===== src/rtl/bp_common_pkg.sv =====
// rtl/bp_common_pkg.sv - issue-width constant shared by the FE queue, scheduler and detector
package bp_common_pkg;

    // Entries presented to and popped by the scheduler per cycle
    localparam int bp_issue_width_gp = 2;

endpackage


===== src/rtl/bp_fe_queue_dual_mem.sv =====
// rtl/bp_fe_queue_dual_mem.sv - els_p x width_p register file, 2 write ports, 2 async read ports
module bp_fe_queue_dual_mem #(
    parameter int width_p = 128,
    parameter int els_p   = 8,
    localparam int addr_w_lp = $clog2(els_p)
) (
    input  logic                 clk_i,
    input  logic                 w_v1_i,
    input  logic [addr_w_lp-1:0] w_addr1_i,
    input  logic [width_p-1:0]   w_data1_i,
    input  logic                 w_v2_i,
    input  logic [addr_w_lp-1:0] w_addr2_i,
    input  logic [width_p-1:0]   w_data2_i,
    input  logic [addr_w_lp-1:0] r_addr1_i,
    output logic [width_p-1:0]   r_data1_o,
    input  logic [addr_w_lp-1:0] r_addr2_i,
    output logic [width_p-1:0]   r_data2_o
);

    logic [width_p-1:0] r_mem [els_p];

    // Two write ports; the top guarantees distinct addresses when both fire
    always_ff @(posedge clk_i) begin
        if (w_v1_i) r_mem[w_addr1_i] <= w_data1_i;
        if (w_v2_i) r_mem[w_addr2_i] <= w_data2_i;
    end

    assign r_data1_o = r_mem[r_addr1_i];
    assign r_data2_o = r_mem[r_addr2_i];

endmodule


===== src/rtl/bp_fe_queue_dual.sv =====
// rtl/bp_fe_queue_dual.sv - dual-issue FE->BE queue; optional empty-queue bypass via BP_FE_QUEUE_BYPASS_EN
module bp_fe_queue_dual
    import bp_common_pkg::*;
#(
    parameter int width_p = 128,
    parameter int els_p   = 8,
    localparam int ptr_w_lp = $clog2(els_p),
    localparam int cnt_w_lp = $clog2(els_p) + 1
) (
    input  logic                clk_i,
    input  logic                reset_n_i,
    input  logic                clr_i,
    input  logic [width_p-1:0]  enq_data1_i,
    input  logic [width_p-1:0]  enq_data2_i,
    input  logic                enq_v1_i,
    input  logic                enq_v2_i,
    output logic                enq_ready_o,
    output logic [width_p-1:0]  deq_data1_o,
    output logic [width_p-1:0]  deq_data2_o,
    output logic                deq_v1_o,
    output logic                deq_v2_o,
    input  logic [1:0]          deq_yumi_i,
    output logic [cnt_w_lp-1:0] count_o
);

    logic [ptr_w_lp-1:0] r_rd_ptr;
    logic [ptr_w_lp-1:0] r_wr_ptr;
    logic [cnt_w_lp-1:0] r_count;

    logic                w_enq_ready;
    logic                w_fire1;
    logic                w_fire2;
    logic [1:0]          w_enq_cnt;
    logic                w_bypass;
    logic [1:0]          w_skip;
    logic [1:0]          w_rd_adv;
    logic                w_wen1;
    logic                w_wen2;
    logic [width_p-1:0]  w_wdata1;
    logic [ptr_w_lp-1:0] w_wr_ptr_p1;
    logic [ptr_w_lp-1:0] w_rd_ptr_p1;
    logic [width_p-1:0]  w_mem_data1;
    logic [width_p-1:0]  w_mem_data2;
    logic                w_mem_v1;
    logic                w_mem_v2;
    logic [1:0]          w_avail;

    // Ready is a function of registered occupancy only: room for a full dual enqueue
    assign w_enq_ready = (r_count <= cnt_w_lp'(els_p - 2));
    assign w_fire1     = w_enq_ready & enq_v1_i;
    assign w_fire2     = w_fire1 & enq_v2_i;
    assign w_enq_cnt   = {1'b0, w_fire1} + {1'b0, w_fire2};

`ifdef BP_FE_QUEUE_BYPASS_EN
    assign w_bypass = (r_count == '0) & ~clr_i;
`else
    assign w_bypass = 1'b0;
`endif

    // In bypass, popped entries come straight from the enq inputs: skip writing them
    // and leave rd_ptr alone, since they never landed in storage.
    assign w_skip   = w_bypass ? deq_yumi_i : 2'd0;
    assign w_rd_adv = w_bypass ? 2'd0 : deq_yumi_i;

    assign w_wr_ptr_p1 = r_wr_ptr + ptr_w_lp'(1);
    assign w_rd_ptr_p1 = r_rd_ptr + ptr_w_lp'(1);

    // Select which incoming entries are stored, packed from wr_ptr upward
    always_comb begin
        w_wen1   = 1'b0;
        w_wen2   = 1'b0;
        w_wdata1 = enq_data1_i;
        if (!clr_i) begin
            case (w_skip)
                2'd0: begin
                    w_wen1 = w_fire1;
                    w_wen2 = w_fire2;
                end
                2'd1: begin
                    w_wen1   = w_fire2;
                    w_wdata1 = enq_data2_i;
                end
                default: ;
            endcase
        end
    end

    bp_fe_queue_dual_mem #(
        .width_p (width_p),
        .els_p   (els_p)
    ) u_mem (
        .clk_i     (clk_i),
        .w_v1_i    (w_wen1),
        .w_addr1_i (r_wr_ptr),
        .w_data1_i (w_wdata1),
        .w_v2_i    (w_wen2),
        .w_addr2_i (w_wr_ptr_p1),
        .w_data2_i (enq_data2_i),
        .r_addr1_i (r_rd_ptr),
        .r_data1_o (w_mem_data1),
        .r_addr2_i (w_rd_ptr_p1),
        .r_data2_o (w_mem_data2)
    );

    // Pointer and occupancy update; flush wins over enq/deq
    always_ff @(posedge clk_i or negedge reset_n_i) begin
        if (!reset_n_i) begin
            r_rd_ptr <= '0;
            r_wr_ptr <= '0;
            r_count  <= '0;
        end else if (clr_i) begin
            r_rd_ptr <= '0;
            r_wr_ptr <= '0;
            r_count  <= '0;
        end else begin
            r_rd_ptr <= r_rd_ptr + ptr_w_lp'(w_rd_adv);
            r_wr_ptr <= r_wr_ptr + ptr_w_lp'(w_enq_cnt - w_skip);
            r_count  <= r_count + cnt_w_lp'(w_enq_cnt) - cnt_w_lp'(deq_yumi_i);
        end
    end

    assign w_mem_v1 = (r_count != '0);
    assign w_mem_v2 = (r_count > cnt_w_lp'(1));

    assign enq_ready_o = w_enq_ready;
    assign deq_v1_o    = w_bypass ? w_fire1 : w_mem_v1;
    assign deq_v2_o    = w_bypass ? w_fire2 : w_mem_v2;
    assign deq_data1_o = w_bypass ? enq_data1_i : w_mem_data1;
    assign deq_data2_o = w_bypass ? enq_data2_i : w_mem_data2;
    assign count_o     = r_count;

    assign w_avail = {1'b0, deq_v1_o} + {1'b0, deq_v2_o};

    a_yumi_legal: assert property (@(posedge clk_i) disable iff (!reset_n_i)
        (deq_yumi_i <= 2'(bp_issue_width_gp)) && (deq_yumi_i <= w_avail));

    a_enq_v2_needs_v1: assert property (@(posedge clk_i) disable iff (!reset_n_i)
        enq_v2_i |-> enq_v1_i);

endmodule

===== config.mk =====
export PLATFORM = ihp-sg13g2
export DESIGN_NAME = bp_fe_queue_dual
export DESIGN_NICKNAME = d
export VERILOG_FILES = /design/src/rtl/bp_common_pkg.sv /design/src/rtl/bp_fe_queue_dual_mem.sv /design/src/rtl/bp_fe_queue_dual.sv
export SDC_FILE = /design/constraint.sdc
export NUM_CORES = 2
export LEC_CHECK = 0
export ABC_AREA = 1
export BUFFER_PORTS_ARGS = -buffer_cell sg13g2_buf_1
export CAP_MARGIN = 20
export CORE_ASPECT_RATIO = 0.75
export CORE_MARGIN = 20
export CORE_UTILIZATION = 30
export CTS_CLUSTER_DIAMETER = 80
export DETAILED_ROUTE_END_ITERATION = 8
export SLEW_MARGIN = 0
export SYNTH_ARGS = -nofsm -noshare
export SYNTH_HDL_FRONTEND = slang
export SYNTH_SLANG_ARGS = --single-unit

===== constraint.sdc =====
create_clock -name clk_i -period 1.5 [get_ports clk_i]
set_input_delay 0.375 -clock clk_i [delete_from_list [all_inputs] [get_ports clk_i]]
set_output_delay 0.375 -clock clk_i [all_outputs]
set_load 0.05 [all_outputs]

===== ihp-sg13g2_excerpts/config.mk =====
# From ihp-sg13g2/config.mk (excerpt)
# The design's config.mk overrides what is set with ?=.
export DONT_USE_CELLS += \
sg13g2_lgcp_1 \
sg13g2_sighold \
sg13g2_slgcp_1 \
sg13g2_dfrbp_2
export MIN_ROUTING_LAYER    ?= Metal2
export MAX_ROUTING_LAYER    ?= Metal5

===== ihp-sg13g2_excerpts/tech.lef =====
# From ihp-sg13g2/lef/sg13g2_tech.lef (excerpt)
LAYER Metal1
  TYPE ROUTING ;
  DIRECTION HORIZONTAL ;
  PITCH 0.42 ;
  WIDTH 0.16 ;
END Metal1
LAYER Metal2
  TYPE ROUTING ;
  DIRECTION VERTICAL ;
  PITCH 0.48 ;
  WIDTH 0.20 ;
END Metal2
LAYER Metal3
  TYPE ROUTING ;
  DIRECTION HORIZONTAL ;
  PITCH 0.42 ;
  WIDTH 0.20 ;
END Metal3
LAYER Metal4
  TYPE ROUTING ;
  DIRECTION VERTICAL ;
  PITCH 0.48 ;
  WIDTH 0.20 ;
END Metal4
LAYER Metal5
  TYPE ROUTING ;
  DIRECTION HORIZONTAL ;
  PITCH 0.42 ;
  WIDTH 0.20 ;
END Metal5
# From ihp-sg13g2/lef/sg13g2_stdcell.lef (excerpt)
SITE CoreSite
  CLASS CORE ;
  SIZE 0.48 BY 3.78 ;
END CoreSite

===== ihp-sg13g2_excerpts/setRC.tcl =====
# From ihp-sg13g2/setRC.tcl (excerpt)
# kohm/um and pF/um, for estimates until the routed wires are extracted.
set_layer_rc -layer Metal2 -resistance 2.53519E-03 -capacitance 1.69121E-04
set_layer_rc -layer Metal3 -resistance 1.54329E-03 -capacitance 1.82832E-04
set_layer_rc -layer Metal4 -resistance 6.31424E-04 -capacitance 1.66454E-04
set_layer_rc -layer Metal5 -resistance 6.84051E-04 -capacitance 8.57431E-05
set_wire_rc -signal -resistance 2.07259E-03 -capacitance 1.73072E-04
set_wire_rc -clock -resistance 2.48603E-03 -capacitance 1.44812E-04

===== ihp-sg13g2_excerpts/cells.lib =====
/* Excerpt of the cell library that the flow read, with its values unchanged. It holds, for a
   selection of cell families, the type with the most instances after synthesis. Some cells of the
   worst setup path after synthesis are included. Some of that path's arcs have their delay table,
   with only the index points near the path's slews and loads. Other cells, attributes and tables
   are omitted. */
/* ihp-sg13g2/lib/sg13g2_stdcell_typ_1p20V_25C.lib */
library (sg13g2_stdcell_typ_1p20V_25C) {
  delay_model : table_lookup;
  capacitive_load_unit (1,pf);
  leakage_power_unit : "1pW";
  time_unit : "1ns";
  voltage_unit : "1V";
  nom_temperature : 25;
  nom_voltage : 1.2;
  operating_conditions (sg13g2_stdcell_typ_1p20V_25C) {
    process : 1;
    temperature : 25;
    voltage : 1.2;
  }
  lu_table_template (TIMING_DELAY_7x7ds1) {
    variable_1 : input_net_transition;
    variable_2 : total_output_net_capacitance;
  }
  cell (sg13g2_a22oi_1) {
    area : 10.8486;
    cell_leakage_power : 138.865;
    pin (Y) {
      direction : "output";
      function : "!((A1*A2)+(B1*B2))";
    }
    pin (A1) {
      direction : "input";
      capacitance : 0.00310361;
      rise_capacitance : 0.00308057;
      fall_capacitance : 0.00312665;
    }
    pin (A2) {
      direction : "input";
      capacitance : 0.00309569;
      rise_capacitance : 0.00314706;
      fall_capacitance : 0.00304433;
    }
    pin (B1) {
      direction : "input";
      capacitance : 0.00303787;
      rise_capacitance : 0.00317505;
      fall_capacitance : 0.0029007;
    }
    pin (B2) {
      direction : "input";
      capacitance : 0.00301539;
      rise_capacitance : 0.00307879;
      fall_capacitance : 0.002952;
    }
  }
  cell (sg13g2_buf_1) {
    area : 7.2576;
    cell_leakage_power : 110.317;
    pin (X) {
      direction : "output";
      function : "A";
    }
    pin (A) {
      direction : "input";
      capacitance : 0.00226339;
      rise_capacitance : 0.00229273;
      fall_capacitance : 0.00223405;
    }
  }
  cell (sg13g2_buf_2) {
    area : 9.072;
    pin (X) {
      direction : "output";
      function : "A";
      timing () {
        related_pin : "A";
        timing_sense : positive_unate;
        timing_type : combinational;
        cell_rise (TIMING_DELAY_7x7ds1) {
          index_1 ("0.0186, 0.0966");
          index_2 ("0.001, 0.0468");
          values ( \
            "0.0560683, 0.126202", \
            "0.0935084, 0.164723" \
          );
        }
      }
    }
    pin (A) {
      direction : "input";
      capacitance : 0.00261926;
      rise_capacitance : 0.002663;
      fall_capacitance : 0.00257552;
    }
  }
  cell (sg13g2_buf_4) {
    area : 14.5152;
    pin (X) {
      direction : "output";
      function : "A";
      timing () {
        related_pin : "A";
        timing_sense : positive_unate;
        timing_type : combinational;
        cell_fall (TIMING_DELAY_7x7ds1) {
          index_1 ("0.0186, 0.0966, 0.174");
          index_2 ("0.001, 0.0936, 0.156");
          values ( \
            "0.0624446, 0.126646, 0.162059", \
            "0.0998451, 0.165055, 0.200625", \
            "0.124525, 0.191821, 0.227359" \
          );
        }
      }
    }
    pin (A) {
      direction : "input";
      capacitance : 0.00370215;
      rise_capacitance : 0.0038592;
      fall_capacitance : 0.00354511;
    }
  }
  cell (sg13g2_dfrbpq_1) {
    area : 48.9888;
    cell_leakage_power : 510.516;
    pin (Q) {
      direction : "output";
      function : "IQ";
      timing () {
        related_pin : "CLK";
        timing_sense : non_unate;
        timing_type : rising_edge;
        cell_rise (TIMING_DELAY_7x7ds1) {
          index_1 ("0.0186, 0.0966");
          index_2 ("0.001, 0.0234");
          values ( \
            "0.156312, 0.221556", \
            "0.193883, 0.259702" \
          );
        }
      }
    }
    pin (CLK) {
      direction : "input";
      capacitance : 0.00276968;
      rise_capacitance : 0.00296935;
      fall_capacitance : 0.00253673;
    }
    pin (D) {
      direction : "input";
      capacitance : 0.00141962;
      rise_capacitance : 0.00140953;
      fall_capacitance : 0.00142972;
    }
    pin (RESET_B) {
      direction : "input";
      capacitance : 0.00508666;
      rise_capacitance : 0.00509659;
      fall_capacitance : 0.00507838;
    }
    ff (IQ,IQN) {
      clear : "RESET_B'";
      clocked_on : "CLK";
      next_state : "D";
    }
  }
  cell (sg13g2_inv_1) {
    area : 5.4432;
    cell_leakage_power : 63.0032;
    pin (Y) {
      direction : "output";
      function : "!(A)";
      timing () {
        related_pin : "A";
        timing_sense : negative_unate;
        timing_type : combinational;
        cell_fall (TIMING_DELAY_7x7ds1) {
          index_1 ("0.0186, 0.0966");
          index_2 ("0.001, 0.0234");
          values ( \
            "0.0198838, 0.0721482", \
            "0.0396842, 0.11785" \
          );
        }
      }
    }
    pin (A) {
      direction : "input";
      capacitance : 0.00286745;
      rise_capacitance : 0.0029192;
      fall_capacitance : 0.00281571;
    }
  }
  cell (sg13g2_nand2_1) {
    area : 7.2576;
    pin (Y) {
      direction : "output";
      function : "!(A*B)";
      timing () {
        related_pin : "A";
        timing_sense : negative_unate;
        timing_type : combinational;
        cell_fall (TIMING_DELAY_7x7ds1) {
          index_1 ("0.0186, 0.0966, 0.174");
          index_2 ("0.001, 0.0234");
          values ( \
            "0.0301493, 0.124142", \
            "0.0529312, 0.165599", \
            "0.0657727, 0.201198" \
          );
        }
      }
    }
    pin (A) {
      direction : "input";
      capacitance : 0.00288593;
      rise_capacitance : 0.00292764;
      fall_capacitance : 0.00284422;
    }
    pin (B) {
      direction : "input";
      capacitance : 0.00297812;
      rise_capacitance : 0.00309603;
      fall_capacitance : 0.0028602;
    }
  }
  cell (sg13g2_nor2_1) {
    area : 7.2576;
    pin (Y) {
      direction : "output";
      function : "!(A+B)";
      timing () {
        related_pin : "B";
        timing_sense : negative_unate;
        timing_type : combinational;
        cell_rise (TIMING_DELAY_7x7ds1) {
          index_1 ("0.0186, 0.0966");
          index_2 ("0.001, 0.0234, 0.039");
          values ( \
            "0.0354437, 0.167884, 0.257977", \
            "0.0583183, 0.203188, 0.293381" \
          );
        }
      }
    }
    pin (A) {
      direction : "input";
      capacitance : 0.00304068;
      rise_capacitance : 0.00301218;
      fall_capacitance : 0.00306918;
    }
    pin (B) {
      direction : "input";
      capacitance : 0.00291906;
      rise_capacitance : 0.00299277;
      fall_capacitance : 0.00284534;
    }
  }
  cell (sg13g2_o21ai_1) {
    area : 9.072;
    cell_leakage_power : 126.64;
    pin (Y) {
      direction : "output";
      function : "!((A1+A2)*B1)";
      timing () {
        related_pin : "A1";
        timing_sense : negative_unate;
        timing_type : combinational;
        cell_rise (TIMING_DELAY_7x7ds1) {
          index_1 ("0.0186, 0.0966");
          index_2 ("0.0234, 0.039, 0.0648");
          values ( \
            "0.223627, 0.330984, 0.508018", \
            "0.256032, 0.363672, 0.540956" \
          );
        }
      }
    }
    pin (A1) {
      direction : "input";
      capacitance : 0.00337155;
      rise_capacitance : 0.00346418;
      fall_capacitance : 0.00327892;
    }
    pin (A2) {
      direction : "input";
      capacitance : 0.0033406;
      rise_capacitance : 0.00352754;
      fall_capacitance : 0.00315366;
    }
    pin (B1) {
      direction : "input";
      capacitance : 0.00320963;
      rise_capacitance : 0.00329962;
      fall_capacitance : 0.00311964;
    }
  }
}

* Word-level counts from Yosys, hierarchy flattened
Memory sizes are Yosys's and may differ from the RTL's.
Cells that the tools add are included.
** Word-level totals
- Bits in registers :: 10
- Memory bits (writable) :: 1024
- Bits of input ports :: 263
- Output and inout bits :: 263
- Logic and storage cells :: 25
- Memories :: 1
** Memories
- u_mem.r_mem :: words 8, bits a word 128, read ports 2, clocked after Yosys merged registers in 0, wr ports 2, line bp_fe_queue_dual_mem.sv:20 : logic [width_p-1:0] r_mem [els_p];
** Operators by class
- Add/sub/neg operators :: 7
- Order comparisons :: 2
- Muxes and demuxes :: 9
- Bitwise gates (word level) :: 2
- Reduce and logical (&&, ||, !) cells :: 1
** Operator list (count)
- adder 3 x 1 -> 3 bit (second input constant) :: 2
- adder 3 x 2 -> 3 bit :: 2
- two-way mux 1 bit :: 6
- two-way mux 3 bit :: 2
- adder 4 x 2 -> 4 bit :: 1
- > comparator 4 x 1 -> 1 bit (second input constant) :: 1
- <= comparator 4 x 3 -> 1 bit (second input constant) :: 1
- two-way mux 4 bit :: 1
- nonzero test 4 bit :: 1
- subtractor 4 x 2 -> 4 bit :: 1
- adder 1 x 1 -> 2 bit :: 1
- bitwise AND 1 bit :: 2

* Depth between registers and ports, before layout
- Depth after elaboration :: 7
- Mapped depth :: 13
- Mapped depth without buffers :: 11

* By module
From an unflattened synthesis, not the netlist that was laid out.
** Second synthesis, totals
- Cell total of the unflattened synthesis :: 13679
- Area total of the unflattened synthesis :: 152790.6 um^2
** By module, submodules not included
- bp_fe_queue_dual_mem :: times used 1, cells each 13585, area an instance 151549.6 um^2, seq. area each 50164.5 um^2
- bp_fe_queue_dual :: times used 1, cells each 94, area an instance 1241.0 um^2, seq. area each 489.9 um^2

* Worst setup path before layout
No wires, ideal clock.
- Path kind :: reg-to-output
- From :: reg r_rd_ptr[1]
- To :: out deq_data2_o[103]
- Arrival :: 1301 ps
- Required time :: 1125 ps
- Setup slack :: -176 ps
- Cell stages (with the launch flop) :: 13
- Path buffers :: 6
- Cells stage by stage :: dfrbpq_1 buf_2 nand2_1 buf_4 inv_2 nor2_1 nor2_1 buf_2 inv_1 buf_4 buf_4 buf_2 o21ai_1
** Between the ends
- Cells in the longest elaborated chain, start to end :: 2
** RTL lines
- from (decl) :: line bp_fe_queue_dual.sv:26 : logic [ptr_w_lp-1:0] r_rd_ptr;
- from (signal assigned) :: line bp_fe_queue_dual.sv:116 : r_rd_ptr <= r_rd_ptr + ptr_w_lp'(w_rd_adv);
- adder 3 x 1 -> 3 bit :: line bp_fe_queue_dual.sv:66 : assign w_rd_ptr_p1 = r_rd_ptr + ptr_w_lp'(1);
- memory read (8 x 128 bit)
- to (decl) :: line bp_fe_queue_dual.sv:19 : output logic [width_p-1:0] deq_data2_o,
No other way between the ends.

* Worst setup path after layout
- From :: reg r_rd_ptr[0]
- To :: out deq_data1_o[56]
** Between the ends
- Cells in the longest elaborated chain, start to end :: 1
** RTL lines
- memory read (8 x 128 bit)
- to (decl) :: line bp_fe_queue_dual.sv:18 : output logic [width_p-1:0] deq_data1_o,
No other way between the ends.

* Cells and area after synthesis, for the excerpt's cell types
** Cells by type
- a22oi_1 :: count 1616, total area 17531.3 um^2
- o21ai_1 :: count 1105, total area 10024.6 um^2
- inv_1 :: count 1055, total area 5742.6 um^2
- dfrbpq_1 :: count 1034, total area 50654.4 um^2
- buf_1 :: count 353, total area 2561.9 um^2
- nor2_1 :: count 352, total area 2554.7 um^2
- buf_2 :: count 192, total area 1741.8 um^2
- nand2_1 :: count 171, total area 1241.0 um^2
- buf_4 :: count 69, total area 1001.5 um^2
- other types (24) :: count 1047, total area 17917.2 um^2
- all cells :: count 6994, total area 110971.1 um^2

* Worst setup path after synthesis, arc by arc
No wires, ideal clock.
** Start of the path
- Path kind :: reg-to-output
- Launch clock arrival :: 0.0000 ns
** Arcs
- dfrbpq_1 :: pins CLK->Q, edges rise->rise, slew at the input 0.0000 ns, fanout 1, load 0.0027 pF, arc delay 0.1522 ns
- buf_2 :: pins A->X, edges rise->rise, slew at the input 0.0235 ns, fanout 6, load 0.0207 pF, arc delay 0.0886 ns
- nand2_1 :: pins A->Y, edges rise->fall, slew at the input 0.0534 ns, fanout 1, load 0.0036 pF, arc delay 0.0519 ns
- buf_4 :: pins A->X, edges fall->fall, slew at the input 0.0391 ns, fanout 6, load 0.0180 pF, arc delay 0.0842 ns
- inv_2 :: pins A->Y, edges fall->rise, slew at the input 0.0294 ns, fanout 4, load 0.0110 pF, arc delay 0.0354 ns
- nor2_1 :: pins B->Y, edges rise->fall, slew at the input 0.0316 ns, fanout 1, load 0.0028 pF, arc delay 0.0301 ns
- nor2_1 :: pins B->Y, edges fall->rise, slew at the input 0.0252 ns, fanout 1, load 0.0027 pF, arc delay 0.0473 ns
- buf_2 :: pins A->X, edges rise->rise, slew at the input 0.0420 ns, fanout 3, load 0.0106 pF, arc delay 0.0822 ns
- inv_1 :: pins A->Y, edges rise->fall, slew at the input 0.0346 ns, fanout 1, load 0.0036 pF, arc delay 0.0305 ns
- buf_4 :: pins A->X, edges fall->fall, slew at the input 0.0207 ns, fanout 5, load 0.0197 pF, arc delay 0.0764 ns
- buf_4 :: pins A->X, edges fall->fall, slew at the input 0.0301 ns, fanout 10, load 0.0270 pF, arc delay 0.0860 ns
- buf_2 :: pins A->X, edges fall->fall, slew at the input 0.0356 ns, fanout 10, load 0.0325 pF, arc delay 0.1115 ns
- o21ai_1 :: pins A1->Y, edges fall->rise, slew at the input 0.0616 ns, fanout 1, load 0.0500 pF, arc delay 0.4245 ns
** End of the path
- Arrival :: 1.3006 ns
- Required time :: 1.1250 ns
- Setup slack :: -0.1756 ns

==> metrics.md <==
| Metric | Value |
|---|---|
| Chip Width | 742 um |
| Placer Congestion | 0.555 |
| Sink Count | 1,034 |
| Simple-gate portion of the synthesized area | 6.11% |
| Largest family of logic cells by synthesized area | compound AO/OA/AOI/OAI gates |
| Synth unique cells | 33 |
| Crit Path Category | reg -> out |
| Post-synthesis cell count | 6,994 |
| Period utilization | 149% |
| Vias per cell | 6.85 |
| Finished Cell Area | 0.155 mm2 |
| Max Slew Vio Count | 0 |
| CP startpoint kind | flip-flop |
| Mux cell area share after synthesis | 0% |
| Average wire per cell in the routed design | 41.0 um |
| CTS H-tree depth | 5 |
| Crit. End Element | output port |
| # fillers | 21.5k |
| Share of cells above drive strength 1 | 20.3% |
| Flop pwr share | 45.3% |
| Slowest cell on the critical path | a221oi_1 |
| I/O Buffers | 525 |
| Metal2 GRT Util | 24.8% |
| Worst slack, placed | -0.694 ns |
| Vias in the first global route | 62.7k |
| Critical Path RT | 1.12 ns |
| WHS | 0.166 ns |
| Initial antenna violation count | 9 |
| Post-Route WL | 390,000 um |
| Unrepaired setup endpoints after global routing | true |
| Sequential share of the synthesized area | 45.6% |
| Largest net degree at the start of global routing | 17 |
| Syn. warnings | 1 |
| # setup viols final | 1,280 |
| Worst clock skew | 0.0435 ns |
| Crit-path cells | nor2_2 > buf_8 > buf_16 > buf_16 > buf_16 > buf_16 > buf_16 > a221oi_1 > a22oi_1 > buf_2 > buf_8 |
| MaxCap Viol Count | 0 |
| Leakage power | 14,800 nW |
| N_taps | 0 |
| Final ANT Viol Nets | 0 |
| Skew-Pair Late Insertion Delay | 0.46 ns |
| Final Net Count | 9,749 |
| Fmax achieved | 447 MHz |
| Final hold viol count | 0 |
| Int Pwr | 88.7 mW |
| Power per cell area | 807 mW/mm2 |
| Placed Area | 0.136 mm2 |
| Iteration-0 DRC Markers | 6,005 |
| Metal2 Routed Length | 171,000 um |
| TritonCTS clock tree | built |
| Slack of the critical path | -0.737 ns |
| Vias post-DR | 65.2k |
| Cts bufs inserted | 184 |
| # IOs | 526 |
| Outcome | finished with violations |
| First-pass GRT wire length | 540,000 um |
| Util after Layout | 42.3% |
| Core area | 0.366 mm2 |
| Fin crit period | 2.24 ns |
| Synth Register Bits | 1,034 |
| Post-route DRC | 0 |
| Worst Hold Class | in -> async |
| Grt ovf | 0 |
| GR Metal3 Demand/Resource | 20.0% |
| Worst slew margin | 85.5% |
| Peak fanout along the critical path | 8 |
| Row cnt | 138 |
| Worst ir drop on vdd | 0.0337 V |
| Worst slew pin tran | 0.363 ns |
| Synth Cell Area | 0.111 mm2 |
| Worst EP arrival | 1.86 ns |
| Metal3 Wirelength | 187,000 um |
| Layer with the highest usage | Metal2 |
| CTS root buf | buf_16 |
| Worst stage delay on the critical path | 0.25 ns |
| CP most frequent cell | buf_16 |
| 1st-pass router iterations | 5 |
| Gate power share | 31.7% |
| Die Y | 567 um |
| Total Neg Setup Slack | -299.15 ns |
| Post-DP HPWL | 296,000 um |
| Initial Utilization | 30.3% |
| GR Layer Usage Metal4 | 0.764% |
| Xor and xnor area share after synthesis | 0.0392% |
| Switching share of power | 29.0% |
| P_sw | 36.3 mW |
| Synthesis-to-layout area growth | 39.4% |
| Failing checks | max-fanout violations, negative setup slack |
| Compound-Gate Fraction of Synth Area | 29.9% |
| Metal4 WL post-DR | 28,800 um |
| Clock network fraction of total power | 23.0% |
| Synth Area per Inst | 15.9 um2 |
| Clk buf depth | 4 |
| Pins over their fanout limit | 1 |
| Die area | 0.421 mm2 |
| Clock-pin slew on the worst setup and hold paths | 0.02 ns |
| GRT Total Usage | 11.3% |
==> layout by cell type, fill, tap and decap left out, types with 2 or more instances in the layout <==
cell type / n
nor4_1: 32
and3_1: 58
buf_1: 667
inv_1: 1054
dfrbpq_2: 6
buf_8: 756
nor4_2: 29
nand3_1: 43
and3_2: 4
a21oi_1: 91
dfrbpq_1: 1028
dlygate4sd3_1: 3
buf_4: 143
inv_2: 8
nor3_1: 9
buf_16: 484
nand2_1: 163
nand2b_1: 2
xor2_1: 2
nor2b_2: 4
tiehi: 1024
nand4_1: 19
and2_2: 11
a21oi_2: 73
and2_1: 41
antennanp: 2
a22oi_1: 1616
nor2_2: 28
a221oi_1: 285
buf_2: 348
nand2_2: 19
nor3_2: 4
nor2_1: 334
a21o_1: 2
inv_4: 7
o21ai_1: 1105
==> power by group through the flow <==
stage / combinational, mW / clock [mW] / sequential, mW
global route: 42.1 / 29.7 / 57.3
finish: 39.6 / 28.7 / 56.7
global placement: 35.3 / 0 / 56.2
detailed placement: 35.9 / 0 / 56.5
floorplan: 20.4 / 0 / 54.3
CTS: 37.8 / 28.6 / 56.3
==> logic make-up after synthesis <==
| kind of cell | Yosys count |
|---|---|
| xor gates and xnor gates | 3 |
| AOI/OAI and AO/OA | 3172 |
| DFF | 1034 |
| other | 1 |
| and+or+nand+nor | 803 |
| buffers and inverters | 1981 |
==> metal layers <==
layer | vias to the layer above | part of all wire, %
Metal5 | - | 0.66
Metal4 | 212 | 7.4
Metal3 | 4199 | 48
Metal2 | 30719 | 44
Metal1 | 30049 | -
==> final cells by class <==
type	count	area [um2]	share of cell area (%)
antenna	2	10.9	0.00703
timing repair buffer	2206	41100	26.5
tie	1024	7430	4.80
multi-input combinational	3978	40900	26.4
clock buffer	195	8850	5.71
clock inverter	12	88.9	0.0574
sequential	1034	50700	32.7
inverter	1058	5800	3.75
==> state kept, by name, indices dropped and copies added (netlist names) <==
register     cells
count_o          4
r_rd_ptr         3
r_wr_ptr         3
u_mem.r_mem   1024
==> what timing repair did <==
| item | in CTS | in global routing |
|---|---|---|
| setup endpoints to repair | 1187 | 1281 |
| hold buffers | 3 | 0 |
| endpoints found under the hold margin | 11 | 0 |
| setup buffers | 103 | 111 |
| resized for setup | 423 | 401 |
| pin swaps | 161 | 235 |
==> worst paths after layout <==
path / end / start / slack (ns) / cells past startpoint
hold reg to reg: u_mem.r_mem[3][0]$_DFFE_PP_ / u_mem.r_mem[3][0]$_DFFE_PP_ / 0.31 / 2
min in group clk_i: u_mem.r_mem[4][43]$_DFFE_PP_ / enq_data1_i[43] / 0.25 / 3
hold / removal: count_o[2]$_DFF_PN0_ / reset_n_i / 0.17 / 1
setup / recovery: deq_data1_o[56] / r_rd_ptr[0]$_DFF_PN0_ / -0.74 / 11
setup reg to reg: u_mem.r_mem[2][50]$_DFFE_PP_ / count_o[1]$_DFF_PN0_ / -0.50 / 10
max in group asynchronous: r_rd_ptr[1]$_DFF_PN0_ / reset_n_i / 0.93 / 2
==> Yosys cell counts <==
master	n	area, um2
nor3_2	4	65.3
a22oi_1	1616	17500
and3_1	62	787
buf_2	192	1740
nor2b_2	1	12.7
xnor2_1	1	14.5
buf_1	353	2560
a21o_1	2	25.4
xor2_1	2	29.0
nand4_1	19	207
inv_2	2	14.5
inv_4	1	10.9
buf_4	69	1000
o21ai_1	1105	10000
dfrbpq_1	1034	50700
buf_16	88	3990
a21oi_1	163	1480
nor2_2	10	109
and2_1	52	472
buf_8	221	5210
nand2b_1	2	18.1
nand3_1	43	390
nor2b_1	4	36.3
a21oi_2	1	14.5
or2_1	2	18.1
nor2_1	352	2550
a221oi_1	285	4140
tiehi	1	7.26
nor3_1	9	81.6
nor4_1	61	664
nand2_2	11	120
nand2_1	171	1240
inv_1	1055	5740
==> critical path: cells and delay by family (launching register included) <==
family / cells / cell delay [ns]
AOI/OAI and AO/OA: 2 / 0.42
buffers and inverters: 8 / 0.70
DFF: 1 / 0.22
and+or+nand+nor: 1 / 0.09
==> metrics by stage <==
stage | instances | power (mW)
global placement | 9105 | 91.4
CTS | 9423 | 123
finish | 9509 | 125
global route | 9507 | 129
detailed placement | 9119 | 92.4
floorplan | 8017 | 74.7
Power figures use the tool's default switching activity.
